`config.mk`:
```
export PLATFORM = ihp-sg13g2
export DESIGN_NAME = if_id_stage
export DESIGN_NICKNAME = d
export VERILOG_FILES = /design/src/rtl/if_id_stage.sv
export SDC_FILE = /design/constraint.sdc
export NUM_CORES = 1
export LEC_CHECK = 0
export BUFFER_PORTS_ARGS = -buffer_cell sg13g2_buf_2
export CORE_ASPECT_RATIO = 1.1
export CORE_MARGIN = 20
export CORE_UTILIZATION = 40
export CTS_CLUSTER_SIZE = 6
export DETAILED_ROUTE_END_ITERATION = 8
export GPL_ROUTABILITY_DRIVEN = 1
export PLACE_DENSITY = 0.75
export SYNTH_ARGS = -nofsm -noshare
export SYNTH_HDL_FRONTEND = slang
export SYNTH_SLANG_ARGS = --single-unit
```
`constraint.sdc`:
```
create_clock -name clk -period 1.2 [get_ports clk]
set_input_delay 0.06 -clock clk [delete_from_list [all_inputs] [get_ports clk]]
set_output_delay 0.06 -clock clk [all_outputs]
set_load 0.01 [all_outputs]
```
`src/rtl/if_id_stage.sv`:
```
// IF/ID pipeline register for the 16-bit 5-stage pipeline.
// Captures PC+1 and the instruction from fetch and detects load-use hazards
// against the LW in EX. Drives the global stall and tracks a sticky halt.
module if_id_stage #(
    parameter logic [15:0] NOP_INSTR = 16'h0000,
    parameter logic [3:0]  HLT_OP    = 4'hF,
    parameter logic [3:0]  LW_OP     = 4'h8,
    parameter logic [3:0]  SW_OP     = 4'h9
) (
    input  logic        clk,
    input  logic        rst,
    input  logic [15:0] pc_inc_if,
    input  logic [15:0] instr_if,
    input  logic        flush,
    input  logic        ex_memrd,
    input  logic [3:0]  ex_rd,
    output logic [15:0] pc_inc_id,
    output logic [15:0] instr_id,
    output logic        valid_id,
    output logic [3:0]  rs_id,
    output logic [3:0]  rt_id,
    output logic        stall,
    output logic        bubble_ex,
    output logic        halted
);

    // RET implicitly reads the link register R15.
    localparam logic [3:0] RET_OP  = 4'hE;
    localparam logic [3:0] LINK_RG = 4'hF;

    typedef enum logic [0:0] {StRun, StHalt} state_e;

    state_e     state_q;
    logic [3:0] opcode;
    logic       ret_op;
    logic       uses_rs;
    logic       uses_rt;
    logic       hazard;

    // Decode source registers and detect a load-use dependency on the EX LW.
    always_comb begin
        opcode  = instr_id[15:12];
        ret_op  = (opcode == RET_OP);
        rs_id   = ret_op ? LINK_RG : instr_id[7:4];
        // SW reads its store-data register from the rd field.
        rt_id   = (opcode == SW_OP) ? instr_id[11:8] : instr_id[3:0];
        uses_rs = ~opcode[3] | (opcode == LW_OP) | (opcode == SW_OP) | ret_op;
        uses_rt = ~opcode[3] | (opcode == SW_OP);
        hazard  = valid_id & ex_memrd & (ex_rd != 4'h0) &
                  ((uses_rs & (ex_rd == rs_id)) | (uses_rt & (ex_rd == rt_id)));
    end

    // Stall/bubble requests; forced low while reset is asserted.
    always_comb begin
        stall     = 1'b0;
        bubble_ex = 1'b0;
        if (!rst) begin
            if (state_q == StHalt) begin
                stall     = 1'b1;
                bubble_ex = 1'b1;
            end else begin
                // A resolved control transfer discards ID, so it wins over a hazard.
                stall     = hazard & ~flush;
                bubble_ex = hazard | flush;
            end
        end
    end

    // Run/halt FSM; halted is registered alongside the state.
    always_ff @(posedge clk or posedge rst) begin
        if (rst) begin
            state_q <= StRun;
            halted  <= 1'b0;
        end else begin
            unique case (state_q)
                StRun: begin
                    if (valid_id && (opcode == HLT_OP) && !flush) begin
                        state_q <= StHalt;
                        halted  <= 1'b1;
                    end
                end
                StHalt: begin
                    state_q <= StHalt;
                    halted  <= 1'b1;
                end
                default: begin
                    state_q <= StRun;
                    halted  <= 1'b0;
                end
            endcase
        end
    end

    // IF/ID register: flush injects a bubble, hazard holds, halt freezes.
    always_ff @(posedge clk or posedge rst) begin
        if (rst) begin
            pc_inc_id <= 16'h0000;
            instr_id  <= NOP_INSTR;
            valid_id  <= 1'b0;
        end else if (state_q == StRun) begin
            if (flush) begin
                pc_inc_id <= pc_inc_if;
                instr_id  <= NOP_INSTR;
                valid_id  <= 1'b0;
            end else if (!hazard) begin
                pc_inc_id <= pc_inc_if;
                instr_id  <= instr_if;
                valid_id  <= 1'b1;
            end
        end
    end

endmodule

```
`ihp-sg13g2_excerpts/config.mk`:
```
# From ihp-sg13g2/config.mk (excerpt)
# A value set with ?= is a default, which the design's own settings replace.
export DONT_USE_CELLS += \
sg13g2_lgcp_1 \
sg13g2_sighold \
sg13g2_slgcp_1 \
sg13g2_dfrbp_2
export CORE_MARGIN ?= 17.5
export PLACE_DENSITY ?= 0.65
export MIN_ROUTING_LAYER    ?= Metal2
export MAX_ROUTING_LAYER    ?= Metal5
```
`ihp-sg13g2_excerpts/tech.lef`:
```
# From ihp-sg13g2/lef/sg13g2_tech.lef (excerpt)
LAYER Metal1
  TYPE ROUTING ;
  DIRECTION HORIZONTAL ;
  PITCH 0.42 ;
  WIDTH 0.16 ;
END Metal1
LAYER Metal2
  TYPE ROUTING ;
  DIRECTION VERTICAL ;
  PITCH 0.48 ;
  WIDTH 0.20 ;
END Metal2
LAYER Metal3
  TYPE ROUTING ;
  DIRECTION HORIZONTAL ;
  PITCH 0.42 ;
  WIDTH 0.20 ;
END Metal3
LAYER Metal4
  TYPE ROUTING ;
  DIRECTION VERTICAL ;
  PITCH 0.48 ;
  WIDTH 0.20 ;
END Metal4
LAYER Metal5
  TYPE ROUTING ;
  DIRECTION HORIZONTAL ;
  PITCH 0.42 ;
  WIDTH 0.20 ;
END Metal5
# From ihp-sg13g2/lef/sg13g2_stdcell.lef (excerpt)
SITE CoreSite
  CLASS CORE ;
  SIZE 0.48 BY 3.78 ;
END CoreSite
```
`ihp-sg13g2_excerpts/setRC.tcl`:
```
# From ihp-sg13g2/setRC.tcl (excerpt)
# kohm/um and pF/um, for estimates until the routed wires are extracted.
set_layer_rc -layer Metal2 -resistance 2.53519E-03 -capacitance 1.69121E-04
set_layer_rc -layer Metal3 -resistance 1.54329E-03 -capacitance 1.82832E-04
set_layer_rc -layer Metal4 -resistance 6.31424E-04 -capacitance 1.66454E-04
set_layer_rc -layer Metal5 -resistance 6.84051E-04 -capacitance 8.57431E-05
set_wire_rc -signal -resistance 2.07259E-03 -capacitance 1.73072E-04
set_wire_rc -clock -resistance 2.48603E-03 -capacitance 1.44812E-04
```
`ihp-sg13g2_excerpts/cells.lib`:
```
/* An excerpt, not the whole library; the values are those that the flow read. It holds, for a
   selection of cell families, the type with the most instances after synthesis of run 1. It also
   covers part of the worst setup path after synthesis of run 1. Some of that path's arcs have their
   delay table, in full. Everything else is left out. */
/* ihp-sg13g2/lib/sg13g2_stdcell_typ_1p20V_25C.lib */
library (sg13g2_stdcell_typ_1p20V_25C) {
  delay_model : table_lookup;
  capacitive_load_unit (1,pf);
  leakage_power_unit : "1pW";
  time_unit : "1ns";
  voltage_unit : "1V";
  input_threshold_pct_fall : 50;
  input_threshold_pct_rise : 50;
  nom_temperature : 25;
  nom_voltage : 1.2;
  output_threshold_pct_fall : 50;
  output_threshold_pct_rise : 50;
  slew_lower_threshold_pct_fall : 20;
  slew_lower_threshold_pct_rise : 20;
  slew_upper_threshold_pct_fall : 80;
  slew_upper_threshold_pct_rise : 80;
  operating_conditions (sg13g2_stdcell_typ_1p20V_25C) {
    process : 1;
    temperature : 25;
    voltage : 1.2;
  }
  lu_table_template (TIMING_DELAY_7x7ds1) {
    variable_1 : input_net_transition;
    variable_2 : total_output_net_capacitance;
  }
  cell (sg13g2_buf_8) {
    area : 23.5872;
    pin (X) {
      direction : "output";
      function : "A";
      timing () {
        related_pin : "A";
        timing_sense : positive_unate;
        timing_type : combinational;
        cell_rise (TIMING_DELAY_7x7ds1) {
          index_1 ("0.0186, 0.0966, 0.174, 0.3294, 0.6408, 1.263, 2.5074");
          index_2 ("0.001, 0.1872, 0.312, 0.5184, 0.864, 1.44, 2.4");
          values ( \
            "0.0558704, 0.128711, 0.172578, 0.244419, 0.365035, 0.565099, 0.898737", \
            "0.0936785, 0.167695, 0.211413, 0.283443, 0.403843, 0.604508, 0.938082", \
            "0.118276, 0.194256, 0.23788, 0.309986, 0.430223, 0.630608, 0.964049", \
            "0.153844, 0.234287, 0.277558, 0.348997, 0.468887, 0.668695, 1.00243", \
            "0.202884, 0.292883, 0.335451, 0.406911, 0.526009, 0.725633, 1.05896", \
            "0.269509, 0.377137, 0.419155, 0.489546, 0.608051, 0.806617, 1.13888", \
            "0.359444, 0.487487, 0.536873, 0.606497, 0.725066, 0.923544, 1.25452" \
          );
        }
      }
    }
    pin (A) {
      direction : "input";
      capacitance : 0.00856578;
    }
  }
  cell (sg13g2_dfrbpq_1) {
    area : 48.9888;
    cell_leakage_power : 510.516;
    pin (Q) {
      direction : "output";
      function : "IQ";
    }
    pin (CLK) {
      direction : "input";
      capacitance : 0.00276968;
    }
    pin (D) {
      direction : "input";
      capacitance : 0.00141962;
    }
    pin (RESET_B) {
      direction : "input";
      capacitance : 0.00508666;
    }
    ff (IQ,IQN) {
      clear : "RESET_B'";
      clocked_on : "CLK";
      next_state : "D";
    }
  }
  cell (sg13g2_inv_1) {
    area : 5.4432;
    cell_leakage_power : 63.0032;
    pin (Y) {
      direction : "output";
      function : "!(A)";
    }
    pin (A) {
      direction : "input";
      capacitance : 0.00286745;
    }
  }
  cell (sg13g2_mux2_1) {
    area : 18.144;
    cell_leakage_power : 246.339;
    pin (X) {
      direction : "output";
      function : "(!S*A0)+(S*A1)";
    }
    pin (A0) {
      direction : "input";
      capacitance : 0.00278055;
    }
    pin (A1) {
      direction : "input";
      capacitance : 0.00288461;
    }
    pin (S) {
      direction : "input";
      capacitance : 0.00505031;
    }
  }
  cell (sg13g2_nor2b_1) {
    area : 9.072;
    cell_leakage_power : 130.258;
    pin (Y) {
      direction : "output";
      function : "!(A+!B_N)";
    }
    pin (A) {
      direction : "input";
      capacitance : 0.00292348;
    }
    pin (B_N) {
      direction : "input";
      capacitance : 0.00226593;
    }
  }
  cell (sg13g2_nor2b_2) {
    area : 12.7008;
    pin (Y) {
      direction : "output";
      function : "!(A+!B_N)";
      timing () {
        related_pin : "B_N";
        timing_sense : positive_unate;
        timing_type : combinational;
        cell_rise (TIMING_DELAY_7x7ds1) {
          index_1 ("0.0186, 0.0966, 0.174, 0.3294, 0.6408, 1.263, 2.5074");
          index_2 ("0.001, 0.0468, 0.078, 0.1296, 0.216, 0.36, 0.6");
          values ( \
            "0.0785573, 0.213982, 0.30378, 0.452294, 0.700361, 1.11411, 1.80351", \
            "0.116584, 0.252127, 0.34221, 0.490906, 0.739416, 1.15316, 1.84362", \
            "0.14183, 0.278166, 0.368214, 0.51686, 0.765546, 1.17908, 1.86885", \
            "0.178896, 0.316831, 0.406917, 0.555457, 0.803968, 1.21797, 1.90772", \
            "0.230183, 0.372619, 0.462722, 0.611102, 0.859727, 1.27363, 1.96328", \
            "0.299348, 0.451771, 0.541562, 0.690273, 0.938432, 1.35275, 2.04218", \
            "0.39223, 0.563752, 0.653312, 0.801278, 1.05065, 1.46385, 2.15312" \
          );
        }
      }
    }
    pin (A) {
      direction : "input";
      capacitance : 0.00567165;
    }
    pin (B_N) {
      direction : "input";
      capacitance : 0.00268047;
    }
  }
  cell (sg13g2_o21ai_1) {
    area : 9.072;
    cell_leakage_power : 126.64;
    pin (Y) {
      direction : "output";
      function : "!((A1+A2)*B1)";
    }
    pin (A1) {
      direction : "input";
      capacitance : 0.00337155;
    }
    pin (A2) {
      direction : "input";
      capacitance : 0.0033406;
    }
    pin (B1) {
      direction : "input";
      capacitance : 0.00320963;
    }
  }
}
```
== After elaboration in Yosys (flattened, before gate mapping) ==
Cells that the tools add are included.
Cells by class
  $add $sub $neg: 0
  $mul: 0
  divide/modulo/power cells: 0
  $lt $le $gt $ge: 0
  equality and inequality tests: 8
  shift-type cells: 0
  mux-type cells: 16
  bitwise gates (word level): 15
  reduce and logical (&&, ||, !) cells: 5
Operators by type and width (number)
  two-way mux 16 bit: 4
  equality test 4 bit (second input constant): 4
  equality test 4 bit: 2
  two-way mux 1 bit: 8
  two-way mux 4 bit: 2
  AND 1 bit: 6
  OR 1 bit: 6
  inequality test 2 bit (second input constant): 2
  one-hot mux 1 bit (2 select lines): 2
  nonzero test 4 bit: 1
  inverter 1 bit: 3
  logical AND 1 bit: 2
  AND reduction 2 bit: 1
  logical NOT 1 bit: 1
Storage, ports and cells
  register bits: 35
  latch bits: 0
  RAM bits: 0
  bits in read-only memories: 0
  input port bits: 40
  logic and storage cells: 49
  memories: 0

== Depth between registers and ports, before layout ==
Gate-level depths: netlist of run 1.
  depth after elaboration: 10
  gate-level depth with buffers: 10

== Least setup slack after synthesis of run 1 ==
No wires, ideal clock.
  path type: register to register
  from: register instr_id[15]
  to: register pc_inc_id[0]
  library setup time: 0.122 ns
  arrival time: 1.219 ns
  required time: 1.078 ns
  path slack: -0.141 ns
  stages on the path, launching flop included: 9
  path through: dfrbpq_1 -> nor2b_2 -> and2_1 -> nand3_1 -> a221oi_1 -> or3_1 -> buf_8 -> buf_8 -> mux2_1
On the way
  cells in the longest elaborated chain, start to end: 9
  elaborated cells on any way between the ends: 18
Ends and longest elaborated chain
  start: declaration: line 18  | output logic [15:0] instr_id,
  start signal: assignment: line 107  | instr_id <= instr_if;
  equality test 4 bit or inverter 1 bit (tied branches): line 47, 48
  OR 1 bit (3 in a row): line 47  | uses_rs = ~opcode[3] | (opcode == LW_OP) | (opcode == SW_OP) | ret_op;
  AND 1 bit: line 50  | ((uses_rs & (ex_rd == rs_id)) | (uses_rt & (ex_rd == rt_id)));
  OR 1 bit *: line 50
  AND 1 bit *: line 49  | hazard = valid_id & ex_memrd & (ex_rd != 4'h0) &
  inequality test 2 bit (no source line) *
  AND reduction 2 bit (no source line) *
  end signal: assignment: line 102  | pc_inc_id <= pc_inc_if;
  end signal: assignment: line 106  | pc_inc_id <= pc_inc_if;
  end: declaration: line 17  | output logic [15:0] pc_inc_id,
Mark *: on every way between the ends. The rest lies on a longest branch, timed or not.
A chain may end at the register's enable or synchronous reset.

== Final worst setup path of run 1 ==
Same ends and word-level chain as after synthesis.

== Cells and area after synthesis of run 1, for the excerpt's cell types ==
Instances and area
  dfrbpq_1: number 35, area of all instances 1714.6 um2
  mux2_1: number 29, area of all instances 526.2 um2
  inv_1: number 21, area of all instances 114.3 um2
  o21ai_1: number 14, area of all instances 127.0 um2
  nor2b_1: number 11, area of all instances 99.8 um2
  buf_8: number 3, area of all instances 70.8 um2
  nor2b_2: number 1, area of all instances 12.7 um2
  types not in the excerpt (20): number 82, area of all instances 830.9 um2
  all cells: number 196, area of all instances 3496.2 um2

== Slew, load and delay along the worst setup path after synthesis of run 1 ==
No wires, ideal clock.
Launch
  path type: register to register
  launch clock arrival: 0.0000 ns
Arcs
  dfrbpq_1: timing arc CLK->Q, edges rise->rise, slew at the input 0.0000 ns, load 0.0315 pF, cell delay 0.2348 ns, output arrival 0.2348 ns
  nor2b_2: timing arc B_N->Y, edges rise->rise, slew at the input 0.1354 ns, load 0.0119 pF, cell delay 0.1615 ns, output arrival 0.3964 ns
  and2_1: timing arc B->X, edges rise->rise, slew at the input 0.0750 ns, load 0.0132 pF, cell delay 0.1311 ns, output arrival 0.5275 ns
  nand3_1: timing arc C->Y, edges rise->fall, slew at the input 0.0669 ns, load 0.0059 pF, cell delay 0.1035 ns, output arrival 0.6310 ns
  a221oi_1: timing arc B2->Y, edges fall->rise, slew at the input 0.0755 ns, load 0.0026 pF, cell delay 0.1424 ns, output arrival 0.7734 ns
  or3_1: timing arc B->X, edges rise->rise, slew at the input 0.1043 ns, load 0.0087 pF, cell delay 0.1266 ns, output arrival 0.9001 ns
  buf_8: timing arc A->X, edges rise->rise, slew at the input 0.0482 ns, load 0.0429 pF, cell delay 0.0867 ns, output arrival 0.9868 ns
  buf_8: timing arc A->X, edges rise->rise, slew at the input 0.0358 ns, load 0.0510 pF, cell delay 0.0838 ns, output arrival 1.0706 ns
  mux2_1: timing arc S->X, edges rise->fall, slew at the input 0.0392 ns, load 0.0014 pF, cell delay 0.1487 ns, output arrival 1.2193 ns
End of the path
  arrival time: 1.2193 ns
  required time: 1.0781 ns
  path slack: -0.1412 ns

==> results of run 1 <==
[synth_stat cells, drive strengths merged]
| library cell | n | area share |
|---|---|---|
| mux2 | 29 | 0.15 |
| dfrbpq | 35 | 0.49 |
| nor3 | 12 | 0.033 |
| o21ai | 14 | 0.036 |
| nor4 | 2 | 0.0093 |
| buf | 9 | 0.037 |
| nor2 | 5 | 0.010 |
| and2 | 7 | 0.018 |
| a22oi | 3 | 0.0093 |
| nand2b | 3 | 0.0078 |
| xnor2 | 2 | 0.0083 |
| a221oi | 1 | 0.0042 |
| or2 | 8 | 0.021 |
| a21oi | 6 | 0.016 |
| nor2b | 12 | 0.032 |
| nand3 | 2 | 0.0052 |
| or3 | 1 | 0.0036 |
| nand2 | 10 | 0.022 |
| a21o | 9 | 0.033 |
| xor2 | 5 | 0.021 |
| inv | 21 | 0.033 |
[area by class of cell]
| type | instances | area, um^2 |
|---|---|---|
| fill | 441 | 3235 |
| timing repair buffer | 162 | 1586 |
| multi-input combinational | 131 | 1564 |
| sequential | 35 | 1720 |
| clock buffer | 11 | 145.2 |
| inverter | 21 | 114.3 |
| clock inverter | 5 | 27.22 |
[how the worst max path moves through the flow]
stage	from	endpoint	slack, ns	cells past startpoint
after floorplan	instr_id[14]	instr_id[0]	-0.11	9
after global placement	instr_id[14]	pc_inc_id[10]	-0.17	7
after detailed placement	instr_id[14]	pc_inc_id[9]	-0.21	7
after CTS	instr_id[15]	stall	-0.30	8
after global routing	instr_id[15]	stall	-0.44	8
final	instr_id[15]	pc_inc_id[0]	-0.35	9
[placed cells by master (no fill, tap or decap), types with 3 or more instances in the layout]
| cell | netlist | final |
|---|---|---|
| sg13g2_nor3_1 | 11 | 11 |
| sg13g2_buf_8 | 3 | 6 |
| sg13g2_a22oi_1 | 3 | 3 |
| sg13g2_buf_1 | 4 | 61 |
| sg13g2_buf_16 | 0 | 3 |
| sg13g2_dfrbpq_1 | 35 | 32 |
| sg13g2_inv_1 | 21 | 26 |
| sg13g2_a21o_1 | 9 | 9 |
| sg13g2_a21oi_1 | 6 | 4 |
| sg13g2_nand2_2 | 1 | 4 |
| sg13g2_dlygate4sd3_1 | 0 | 3 |
| sg13g2_nor2b_1 | 11 | 11 |
| sg13g2_mux2_1 | 29 | 29 |
| sg13g2_nand2b_1 | 3 | 3 |
| sg13g2_nor2_1 | 5 | 5 |
| sg13g2_o21ai_1 | 14 | 14 |
| sg13g2_buf_4 | 2 | 10 |
| sg13g2_and2_1 | 7 | 5 |
| sg13g2_buf_2 | 0 | 90 |
| sg13g2_or2_1 | 8 | 8 |
| sg13g2_xor2_1 | 5 | 5 |
| sg13g2_nand2_1 | 9 | 6 |
| sg13g2_dfrbpq_2 | 0 | 3 |
[metrics by stage]
stage	std cells	util	setup TNS [ns]	hold WS, ns	total power, W
after floorplan	196	-	-2.137	0.1553	0.001901
after global placement	333	0.5531	-4.530	0.2366	0.002085
after detailed placement	333	0.5531	-5.591	0.2395	0.002099
after CTS	356	0.5855	-7.783	0.002593	0.002699
after global routing	365	0.6145	-13.34	0.002276	0.002829
final	365	0.6145	-10.04	0.01666	0.002722
[metal layers]
layer | share of wire | GRT usage | vias to the layer above
Metal5 | 0 | 0 | -
Metal4 | 0.028 | 0 | 0
Metal3 | 0.38 | 0.09900 | 38
Metal2 | 0.59 | 0.1831 | 837
Metal1 | - | - | 1017
[repair_timing]
item                       in CTS  in global routing
pin swaps                       8                  5
hold endpoints to repair        1                  2
setup endpoints to repair      34                 35
hold buffers                    1                  2
setup buffers                   6                  7
resized for setup               7                 20
[cells by family after synthesis]
logic type | Yosys count | synth area share
and+or+nand+nor | 62 | 0.1624
DFF | 35 | 0.4904
AOI/OAI and AO/OA | 33 | 0.09805
buffers and inverters | 30 | 0.06954
muxes | 29 | 0.1505
xor gates and xnor gates | 7 | 0.02906
[flip-flops by register name, summed over array words and instances (netlist names)]
signal and flops:
instr_id 16, pc_inc_id 16, halted 1, state_q 1
valid_id 1
[critical path: stages, from the launching register on]
cell and delay [ns]:
sg13g2_dfrbpq_2 0.20, sg13g2_nor2b_2 0.16, sg13g2_and2_2 0.15, sg13g2_a22oi_1 0.09, sg13g2_a221oi_1 0.21, sg13g2_or3_1 0.17
sg13g2_buf_2 0.11, sg13g2_buf_8 0.09, sg13g2_buf_16 0.08, sg13g2_mux2_1 0.16
[power groups by stage]
stage | Sequential, W | Clock (W) | Combinational, W
after CTS | 0.00167 | 0.000600 | 0.000427
after detailed placement | 0.00169 | 0 | 0.000411
final | 0.00167 | 0.000585 | 0.000465
after floorplan | 0.00171 | 0 | 0.000196
after global placement | 0.00169 | 0 | 0.000399
after global routing | 0.00168 | 0.000648 | 0.000504
==> results.txt, run 1 <==
The flow ran to the end, but the final reports show violations. The checks that failed: negative setup slack. The die width came out at around 130 um.

The wire length reported by the detailed router is around 9200 um. The worst hold path terminates at instr_id[8]. The total length of routed Metal4 wires is approximately 250 um. The final net count is 400. The global routing usage summed across all routing layers came out at 0.06851. The total count of hold-check failures in the final report came out at 0. In this run the tightest slew margin relative to its limit is 0.9070.

Across all layers, the routed design uses about 1900 vias. The share of total power dissipated in sequential elements is 0.614. The detail route stage leaves a number of antenna-violating nets equal to 0. Setup violations remaining at the end of the flow were counted as 34. The measured slew at the worst slew-check pin came out at 0.2332 ns. The worst path required time came out at approximately 1.3 ns. For this design the static power due to leakage is between 200 and 250 nW. The die covers 17830 um^2. The number of pins with negative max-slew slack in the final report came out at 0. The TritonCTS clock tree is done. The congestion estimate from routability-driven global placement came to between 0.5 and 0.6.

The clock reaches the later pin of the worst-skew pair after approximately 0.22 ns. The number of detailed-routing iterations run before antenna repair came out at 4. The number of instances on the worst hold path is 3. The worst setup path is captured at a flop. After routing the design area is between 5000 and 6000 um^2.

In this run the critical register-to-register path is launched from instr_id[15]. The initial utilization of the core area, before any placement, comes to 0.4166. The internal power of the cells came out at between 0.002 and 0.0025 W. The placement-stage worst setup slack is -0.2132 ns. The detailed-route vias per instance came out at a little over 5. Max-cap violations in this run came to 0. The combinational power share came out at 0.171.

The CTS buffer count is 9. Setup repair after global routing could not meet its margin everywhere. The worst setup path is launched from a flop. The CTS clock-pin slew for the worst setup and hold paths came out at 0.04 ns.

For this run, the register share of the synthesized area comes to 0.4904. Averaged over all synthesized cells, the footprint is approximately 18 um^2. The total power divided by cell area came out at 527.9 nW/um^2.

The tightest min-delay check is of the input port to flop type. In the post-route analysis, the smallest setup slack over all paths is -0.3469 ns. The number of warnings issued by yosys is 1. The part of the total power dissipated in the clock network came out at 0.215.

The core area is 8392 um^2. Synthesis produced ~200 cells. The post-synthesis to final-layout area growth came out at 47.48%. In the detailed route, the total length drawn on Metal3 is ~3500 um.

The detailed router finished its first iteration with roughly 120 violations. The post-detailed-placement cell area is 4641 um^2. Of the total power, the share spent switching nets is 0.1882. The register bit count reported by yosys came out at 35. The number of I/O port buffers is 83. The largest buffer count on any clock path is 2. Of the available clock period, the critical path in the final layout requires 1.289. The initial antenna violation count came out at 0.

When the netlist entered floorplanning its net count stood at around 240. Of the cells placed in the final design, the portion with a size suffix greater than 1 is 0.3370. Entering global routing, the biggest net connects 9 pins. The maximum VDD drop came out at about 0.0059 V. After legalization and detailed placement, the total HPWL measured between 7000 and 8000 um. The clock drives 35 sinks.

The wire length of the first global-routing pass came out at about 13000 um. The worst path in the final design needs a cycle of around 1.5 ns, including I/O delays and setup. The number of global-route vias before repair is ~1900.

The max-fanout violation count is 0. The distinct cell type count after synthesis is 27. The startpoint identified for the worst hold timing path is instr_if[8]. The tap cell count is 0.

The final worst clock skew came out at between 0.005 and 0.006 ns. The arrival time at the worst endpoint came out at around 1.7 ns. The clock root buffer master is sg13g2_buf_4.

Static timing analysis puts the maximum clock frequency at around 650 MHz. In this run the vertical extent of the chip is around 140 um. The number of ports placed on the die boundary is 84. 0 antenna diodes ended up in the layout. The total congestion overflow came out at 0. The cell count of the worst reg-to-reg path is 9. The post-route Metal2 wirelength came out at approximately 5500 um.

The final routed DRC violation total is 0. The worst-path maximum fanout came out at 6. In this run the critical register-to-register path is captured at pc_inc_id[0]. In this run the power spent charging and discharging nets is around 0.00051 W. The floorplan has 25 rows. The critical path is of the flop to flop type. The clock tree synthesis step divided the H-tree into 3 levels.

The area of the mapped netlist came out at 3496 um^2. The setup slack of the most critical reg-to-reg path is -0.35 ns. The routed wirelength normalized by instance count came out at 25.22 um.
Power figures use the tool's default switching activity.
==> inputs of run 2 (changes only) <==
--- a/config.mk
+++ b/config.mk
@@ -5,6 +5,7 @@
 export SDC_FILE = /design/constraint.sdc
 export NUM_CORES = 1
 export LEC_CHECK = 0
+export ABC_AREA = 1
 export BUFFER_PORTS_ARGS = -buffer_cell sg13g2_buf_2
 export CORE_ASPECT_RATIO = 1.1
 export CORE_MARGIN = 20
@@ -13,6 +14,7 @@
 export DETAILED_ROUTE_END_ITERATION = 8
 export GPL_ROUTABILITY_DRIVEN = 1
 export PLACE_DENSITY = 0.75
+export SLEW_MARGIN = 20
 export SYNTH_ARGS = -nofsm -noshare
 export SYNTH_HDL_FRONTEND = slang
 export SYNTH_SLANG_ARGS = --single-unit
==> run 2 against run 1 <==
  * The run still ends with negative setup slack unresolved
  * Maximum frequency is 9.4% lower
  * Sequential power is 4% lower
  * Routed wire length is 0.75% lower
  * Flip-flop and latch count stayed put
  * Worst hold slack worse by 0.012 ns
  * Register-to-register slack worse by 0.11 ns
==> results.txt, run 2 <==
The portion of synthesized cell area occupied by the leading cell type came out at 0.4894 (-0.001032). CTS placed an instance of sg13g2_buf_4 at the clock tree root. The die height came out at 138.2 um (about the same). In this run the worst hold path is classified as input port to flop.

The HPWL reported at the end of detailed placement came out at 7053 um (-2.9%). The routed wirelength normalized by instance count is 23.54 um (-6.6%). The worst-path maximum fanout is 7 (+1). The total count of hold-check failures in the final report is 0 (unchanged). The number of antenna-violating nets in the routed design is 0 (unchanged).

The number of detailed-routing iterations run before antenna repair came out at 4 (unchanged). The fraction of the yosys area taken by sequential cells is 0.4894 (-0.001032). sg13g2_nand2_2 is the most common cell in the netlist.

The detailed-route vias per instance came out at 5.054 (-2.5%). The net count of the mapped netlist is 257 (+8.9%). The number of I/O port buffers is 83 (unchanged). The worst hold slack after final layout is 0.005030 ns (-0.01163 ns). The mean cell area of the mapped netlist is 16.15 um^2 (-9.5%).

Leaving out fill and tap cells, the most frequent cell in the layout is sg13g2_buf_2. The flow ran to the end, but the final reports show violations. The reported max-cap violation count came out at 0 (unchanged). The final weighted congestion in routability-driven placement came out at 0.5444 (-1.6%).

The number of vias in the routed layout is 1961 (+3.6%). The area of the mapped netlist is 3504 um^2 (+0.21%). The kind of capture point of the worst setup path is a primary output. The synthesized netlist cell count is 217 (+11%). The wire length of the first global-routing pass came to 13470 um (+2.2%).

The distinct cell type count after synthesis came out at 23 (-15%). The measured slew at the worst slew-check pin came to 0.2466 ns (+0.01349 ns). The register bit count reported by yosys came out at 35 (unchanged). The kind of launch point of the worst setup path is a flop. The final worst setup slack is -0.5065 ns (-0.1596 ns). The total congestion overflow is 0 (unchanged). The TritonCTS clock tree is done. The cell row count is 25 (unchanged). The final net count came out at 423 (+5.8%). The largest net degree at the start of global routing came to 9 (unchanged).

The number of warnings issued by yosys was 1 (unchanged). The max-fanout violation count is 0 (unchanged). The total power divided by cell area was 460.7 nW/um^2 (-13%).

The largest buffer count on any clock path came out at 2 (unchanged). The placement-stage worst setup slack is -0.2954 ns (-0.08220 ns). The final setup violation count is 35 (+2.9%). The CTS buffer count is 9 (unchanged). The normalized max-slew margin is 0.9016 (-0.005378). The clock sink count was 35 (unchanged). The final design utilization is 0.6378 (+0.02335). The maximum VDD drop came to 0.007215 V (+22%).

The final worst-path cycle share came out at 1.422 (+0.1330). In the synthesized netlist, the cells that appear most often are sg13g2_nand2_2, sg13g2_nand3_1, sg13g2_dfrbpq_1. The die width came out at 129.2 um (about the same). The final routed DRC violation total came to 0 (unchanged). The core area came out at 8392 um^2 (unchanged). The number of H-tree levels is 3 (unchanged). The clock period minus worst slack is 1.706 ns (+0.1596 ns). In the post-synthesis netlist, the biggest area contributors are sg13g2_dfrbpq_1, sg13g2_nand2_2, sg13g2_nand3_1, sg13g2_nand2_1, sg13g2_buf_8.

The total power of the final layout came out at 0.002466 W (-9.4%). The final reports fail on negative setup slack. The initial cell density of the core came out at 0.4175 (+0.0008648). The initial antenna violation count is 0 (unchanged). The post-synthesis to final-layout area growth came out at 52.77%.

The antenna diode count is 0 (unchanged). The largest registers in the layout are instr_id (16), pc_inc_id (16). The critical path is of the flop to primary output type. The top achievable clock speed came out at 586.0 MHz (-9.4%). The most used flip-flop cell after synthesis is sg13g2_dfrbpq_1. The arrival time at the worst endpoint is 1.65 ns (about the same). The top cell types in the final layout, fill and taps aside, are sg13g2_buf_2, sg13g2_nand2_2, sg13g2_buf_1, sg13g2_nand3_1, sg13g2_dfrbpq_1. The wire length reported by the detailed router is 9135 um (-0.75%). The fraction of layout cells with a size suffix above 1 came to 0.5309 (+0.1939). The total leakage power was 235.3 nW (-2.8%). The number of ports placed on the die boundary came to 84 (unchanged). The DRC marker count from the first detailed-route iteration is 79 (-33%). The worst path required time came out at 1.14 ns (-0.16 ns). The global routing usage summed across all routing layers was 0.06928 (+0.0007698). The number of global-route vias before repair is 2052 (+6.2%).

The insertion delay of the later-clocked pin in the worst-skew pair came to 0.22 ns (about the same). The floorplan die area came out at 17850 um^2 (+0.15%). The final worst clock skew came out at 0.006728 ns (+0.001105 ns). The number of pins with negative max-slew slack in the final report is 0 (unchanged). The tap cell count came out at 0 (unchanged). Setup repair after global routing could not meet its margin everywhere. Summed over all instances, the cell type with the most area after synthesis is sg13g2_dfrbpq_1. The CTS clock-pin slew for the worst setup and hold paths is 0.04 ns (about the same).
==> run 2: cell types whose count changed after synthesis, moves of 5 or more <==
| cell | before | now |
|---|---|---|
| sg13g2_nand2_2 | 1 | 68 |
| sg13g2_nand3_1 | 2 | 41 |
| sg13g2_mux2_1 | 29 | 0 |
| sg13g2_nand2_1 | 9 | 22 |
| sg13g2_o21ai_1 | 14 | 1 |
| sg13g2_nor3_1 | 11 | 0 |
| sg13g2_nor2b_1 | 11 | 2 |
| sg13g2_a21o_1 | 9 | 1 |
| sg13g2_inv_1 | 21 | 13 |
| sg13g2_and2_1 | 7 | 0 |
| sg13g2_or2_1 | 8 | 1 |
| sg13g2_nand4_1 | 0 | 5 |
| sg13g2_xor2_1 | 5 | 0 |
==> run 2: area by class of cell <==
cell class | count | area, um^2
clock inverters | 5 | 27.22
flip-flops and latches | 35 | 1722
inverters | 14 | 83.46
repair buffers | 165 | 1776
multi-input cells | 158 | 1598
fillers | 426 | 3039
clock buffers | 11 | 145.2
==> run 2: cells by family after synthesis <==
kind of cell    count (synthesis)  synth area share
compound gates                  4           0.01139
xor+xnor                        4           0.01657
simple gates                  150            0.4190
flops                          35            0.4894
buf+inv                        24           0.06370
==> run 2: critical path, stage by stage, from the launching register on <==
cell,delay [ns]
sg13g2_dfrbpq_2,0.21
sg13g2_buf_8,0.08
sg13g2_inv_4,0.02
sg13g2_nor3_2,0.08
sg13g2_nand2_2,0.14
sg13g2_buf_1,0.10
sg13g2_nand3b_1,0.04
sg13g2_nor2b_1,0.10
sg13g2_nand3_1,0.11
sg13g2_nand2_2,0.06
sg13g2_nand3_1,0.12
sg13g2_buf_2,0.12
sg13g2_buf_8,0.07
sg13g2_a21oi_2,0.06
sg13g2_buf_2,0.10
==> run 2: stage by stage <==
step / instances / TNS, ns / area [um^2]
final: 388 / -13.44 / 5352
after global placement: 346 / -7.158 / 4600
after global routing: 388 / -16.51 / 5352
after CTS: 383 / -11.03 / 5106
after floorplan: 217 / -7.979 / 3549
after detailed placement: 346 / -9.416 / 4600
==> run 2: routing by layer <==
| metal | track usage | vias to the layer above | routed length, um |
|---|---|---|---|
| Metal1 | - | 1067 | - |
| Metal2 | 0.1731 | 854 | 5015 |
| Metal5 | 0 | - | 0 |
| Metal3 | 0.1084 | 40 | 3862 |
| Metal4 | 0.001521 | 0 | 257 |
==> run 2: timing repair <==
item,CTS,global route
setup endpoints to repair,35,38
setup buffers,21,11
pin swaps,7,30
resized for setup,18,22
endpoints found under the hold margin,0,5
hold buffers,0,5
==> run 2: final timing paths <==
path                                  to  cells past startpoint           from  slack [ns]
max in group asynchronous  pc_inc_id[11]                      4            rst        0.64
setup / recovery                   stall                     14   instr_id[14]       -0.51
min in group asynchronous   instr_id[13]                      2            rst        0.20
hold / removal              pc_inc_id[6]                      3   pc_inc_if[6]       0.005
hold reg to reg            pc_inc_id[12]                      2  pc_inc_id[12]        0.29
setup reg to reg            pc_inc_id[4]                     16   instr_id[14]       -0.46
==> run 2: where the power goes <==
group / total [W] / internal, W / switching (W)
sequential: 0.00161 / 0.00159 / 0.0000144
clock: 0.000588 / 0.000306 / 0.000282
combinational: 0.000271 / 0.000143 / 0.000128
total: 0.00247 / 0.00204 / 0.000424
==> inputs of run 3 (changes only) <==
--- a/config.mk
+++ b/config.mk
@@ -9,11 +9,12 @@
 export BUFFER_PORTS_ARGS = -buffer_cell sg13g2_buf_2
 export CORE_ASPECT_RATIO = 1.1
 export CORE_MARGIN = 20
-export CORE_UTILIZATION = 40
+export CORE_UTILIZATION = 45
 export CTS_CLUSTER_SIZE = 6
 export DETAILED_ROUTE_END_ITERATION = 8
 export GPL_ROUTABILITY_DRIVEN = 1
-export PLACE_DENSITY = 0.75
+export MAX_ROUTING_LAYER = Metal4
+export PLACE_DENSITY = 0.82
 export SLEW_MARGIN = 20
 export SYNTH_ARGS = -nofsm -noshare
 export SYNTH_HDL_FRONTEND = slang
==> run 3 against run 2 <==
  * The flow still finishes with violations (negative setup slack)
  * Final area decreased by 2.4%
  * Maximum frequency is 3.7% higher
  * Core utilization rose by 8.2 points
==> results.txt, run 3 (synthesis results as in run 2) <==
The initial antenna violation count is 0 (unchanged). The cell family contributing the most delay on the critical path is simple AND/OR/NAND/NOR gates. The part of the total power dissipated in the clock network is 0.242 (+0.003).

The Metal2 capacity usage during global routing came out at 0.1956 (+0.02247). The kind of launch point of the worst setup path is a flop. Clock tree synthesis selected as its root buffer the cell sg13g2_buf_4. The internal power of the cells is 0.002026 W (-0.75%).

Setup repair after global routing could not meet its margin everywhere. The clock sink count is 35 (unchanged). The final reports fail on negative setup slack.

The wire length of the first global-routing pass came to 13670 um (+1.5%). The fraction of layout cells with a size suffix above 1 came out at 0.5288 (-0.002132). The combinational power share was 0.102 (-0.008). The largest net degree at the start of global routing came to 9 (unchanged). The critical register-to-register path endpoint is instr_id[7]. The final setup violation count is 35 (unchanged). The tightest min-delay check is of the input port to flop type.

In this run the critical register-to-register path is launched from instr_id[14]. The antenna diode count came to 0 (unchanged). The layout filler cell count is 317 (-26%). The Metal4 track demand over resource came out at 0.004861 (+0.003340). The normalized max-slew margin is 0.9050 (+0.003382). The measured slew at the worst slew-check pin is 0.2382 ns (-0.008479 ns).

The tap cell count came out at 0 (unchanged). The worst hold slack after final layout came out at 0.009603 ns (+0.004573 ns). The number of vias in the routed layout came to 1980 (+0.97%). The total count of hold-check failures in the final report came out at 0 (unchanged). The cell at the slowest stage of the critical path is sg13g2_dfrbpq_2. The critical path ends at stall. The total congestion overflow was 0 (unchanged). STA classifies the critical path endpoint as a primary output.

The clock period minus worst slack is 1.646 ns (-0.06038 ns). The reported max-cap violation count came out at 0 (unchanged). The part of the total power dissipated in sequential elements is 0.656 (+0.004). TritonCTS built the clock tree. The number of pins with negative max-slew slack in the final report came to 0 (unchanged).

The CTS buffer count came out at 9 (unchanged). The number of ports placed on the die boundary came out at 84 (unchanged). The cell count of the worst reg-to-reg path came to 16 (unchanged). The die height was 132.5 um (-4.1%). The insertion delay of the later-clocked pin in the worst-skew pair came to 0.22 ns (about the same). The cell row count came out at 23 (-8.0%). The initial cell density of the core came out at 0.4825 (+0.06500). The final net count is 417 (-1.4%). The final worst clock skew came out at 0.006864 ns (+0.0001361 ns). The arrival time at the worst endpoint is 1.59 ns (-0.06 ns).

The number of cells in the finished layout apart from fillers came out at 382 (-1.5%). The max-fanout violation count is 0 (unchanged). The post-synthesis to final-layout area growth came out at 49.15%. The floorplan die area is 16450 um^2 (-7.9%). The final worst setup slack came out at -0.4461 ns (+0.06038 ns). The library cell used most frequently in the layout, excluding fill and tap cells, is sg13g2_buf_2. The HPWL reported at the end of detailed placement is 6975 um (-1.1%). The top cell types in the final layout, fill and taps aside, are sg13g2_buf_2, sg13g2_nand2_2, sg13g2_buf_1, sg13g2_nand3_1, sg13g2_dfrbpq_1.

The number of H-tree levels is 3 (unchanged). The placement-stage worst setup slack came out at -0.3085 ns (-0.01312 ns). The final design utilization came out at 0.7196 (+0.08180). The global routing usage summed across all routing layers came to 0.1051 (+0.03586).

The DRC marker count from the first detailed-route iteration was 127 (+61%). The total power of the final layout is 0.002453 W (-0.51%). The number of I/O port buffers came out at 83 (unchanged). The signal on the critical path passes through buf_8 -> inv_4 -> nor3_2 -> nand2_2 -> nand2b_1 -> xnor2_1 -> nand3_1 -> nand2_2 -> nand3_1 -> buf_2 -> buf_8 -> a21oi_2 -> buf_2. The number of antenna-violating nets in the routed design is 0 (unchanged). The routed wirelength normalized by instance count is 23.87 um (+1.4%).

The number of buffer and inverter instances along the worst setup path came out at 5 (-1). The cell count along the critical path came out at 13 (-1). The total power divided by cell area is 469.5 nW/um^2 (+1.9%). The number of placed instances with taps included came out at 346 (unchanged). The worst path required time is 1.14 ns (about the same).

The wire length reported by the detailed router came to 9117 um (-0.20%). The Metal3 demand-to-capacity share in global routing was 0.1125 (+0.004065). The most critical setup path has its startpoint at instr_id[14]. The CTS clock-pin slew for the worst setup and hold paths is 0.04 ns (about the same). The detailed-route vias per instance is 5.183 (+2.6%).

The final worst-path cycle share is 1.372 (-0.05032). The switching power share of the total is 0.1741 (+0.002017). The maximum VDD drop is 0.006942 V (-3.8%).

The final weighted congestion in routability-driven placement is 0.7097 (+30%). The die width came out at 124.1 um (-4.0%). The longest individual stage delay on the worst path came out at 0.20 ns (about the same). The number of detailed-routing iterations run before antenna repair is 4 (unchanged). The global-route layer with the greatest usage is Metal2.

The final routed DRC violation total is 0 (unchanged). The total leakage power came to 176.0 nW (-25%). The top achievable clock speed came to 607.5 MHz (+3.7%). In the final layout, the registers with the most flip-flops are instr_id (16), pc_inc_id (16). The number of global-route vias before repair is 2078 (+1.3%). The worst setup path is of the flop to primary output kind. The setup slack of the most critical reg-to-reg path is -0.44 ns (+0.02 ns).

The core area is 7261 um^2 (-13%). The flow ran to the end, but the final reports show violations. The net switching power of the design is 0.0004271 W (+0.65%). The largest buffer count on any clock path is 2 (unchanged). The worst-path maximum fanout is 7 (unchanged).
[run 3: changes by cell type in the layout (fill, tap and decap cells not counted)]
cell | previous run | this run
sg13g2_buf_1 | 50 | 53
sg13g2_buf_16 | 6 | 3
sg13g2_buf_2 | 97 | 89
sg13g2_buf_4 | 11 | 13
sg13g2_buf_8 | 7 | 11
sg13g2_dlygate4sd3_1 | 5 | 1
sg13g2_inv_1 | 17 | 16
sg13g2_inv_2 | 1 | 2
[run 3: power groups by stage]
stage	Clock, W	Sequential, W	Combinational, W
detailed placement	0	0.00162	0.000229
global placement	0	0.00162	0.000224
floorplan	0	0.00163	0.0000943
finish	0.000594	0.00161	0.000251
CTS	0.000602	0.00161	0.000238
global route	0.000650	0.00161	0.000274
[run 3: metal layers]
| layer | part of all wire | wire (um) |
|---|---|---|
| Metal4 | 0.047 | 431 |
| Metal3 | 0.40 | 3683 |
| Metal5 | 0 | 0 |
| Metal2 | 0.55 | 5002 |
[run 3: tightest hold or removal path, stage by stage]
cell and delay [ns]:
sg13g2_buf_2 0.06, sg13g2_nand3_1 0.04, sg13g2_nand2_1 0.04
[run 3: cell type report]
type / instances / area [um^2] / share of cell area
clock buffers: 11 / 145.2 / 0.02778
clock inverters: 5 / 27.22 / 0.005208
inverters: 14 / 85.28 / 0.01632
multi-input cells: 158 / 1598 / 0.3059
flip-flops and latches: 35 / 1722 / 0.3295
repair buffers: 159 / 1647 / 0.3153
[run 3: what timing repair did]
| action | in CTS | in global routing |
|---|---|---|
| gates resized for setup | 11 | 17 |
| hold buffers | 0 | 1 |
| endpoints found under the hold margin | 0 | 1 |
| endpoints found under the setup margin | 35 | 36 |
| setup buffers | 12 | 8 |
| pin swaps | 6 | 12 |
| gates cloned | 0 | 0 |
[run 3: metrics by stage]
stage               setup TNS (ns)  cell area (um^2)
finish                      -14.91              5225
global route                -19.25              5225
CTS                         -10.58              5037
detailed placement          -9.831              4730
global placement            -6.817              4730
floorplan                   -7.979              3549
[run 3: how the worst min path moves through the flow]
stage	startpoint	end	slack, ns	cells past startpoint
after global routing	instr_if[5]	instr_id[5]	0.0005	3
after floorplan	rst	bubble_ex	0.14	1
after detailed placement	instr_if[5]	instr_id[5]	0.24	3
after global placement	instr_if[5]	instr_id[5]	0.23	3
after CTS	instr_if[6]	instr_id[6]	0.003	3
final	instr_if[5]	instr_id[5]	0.01	3
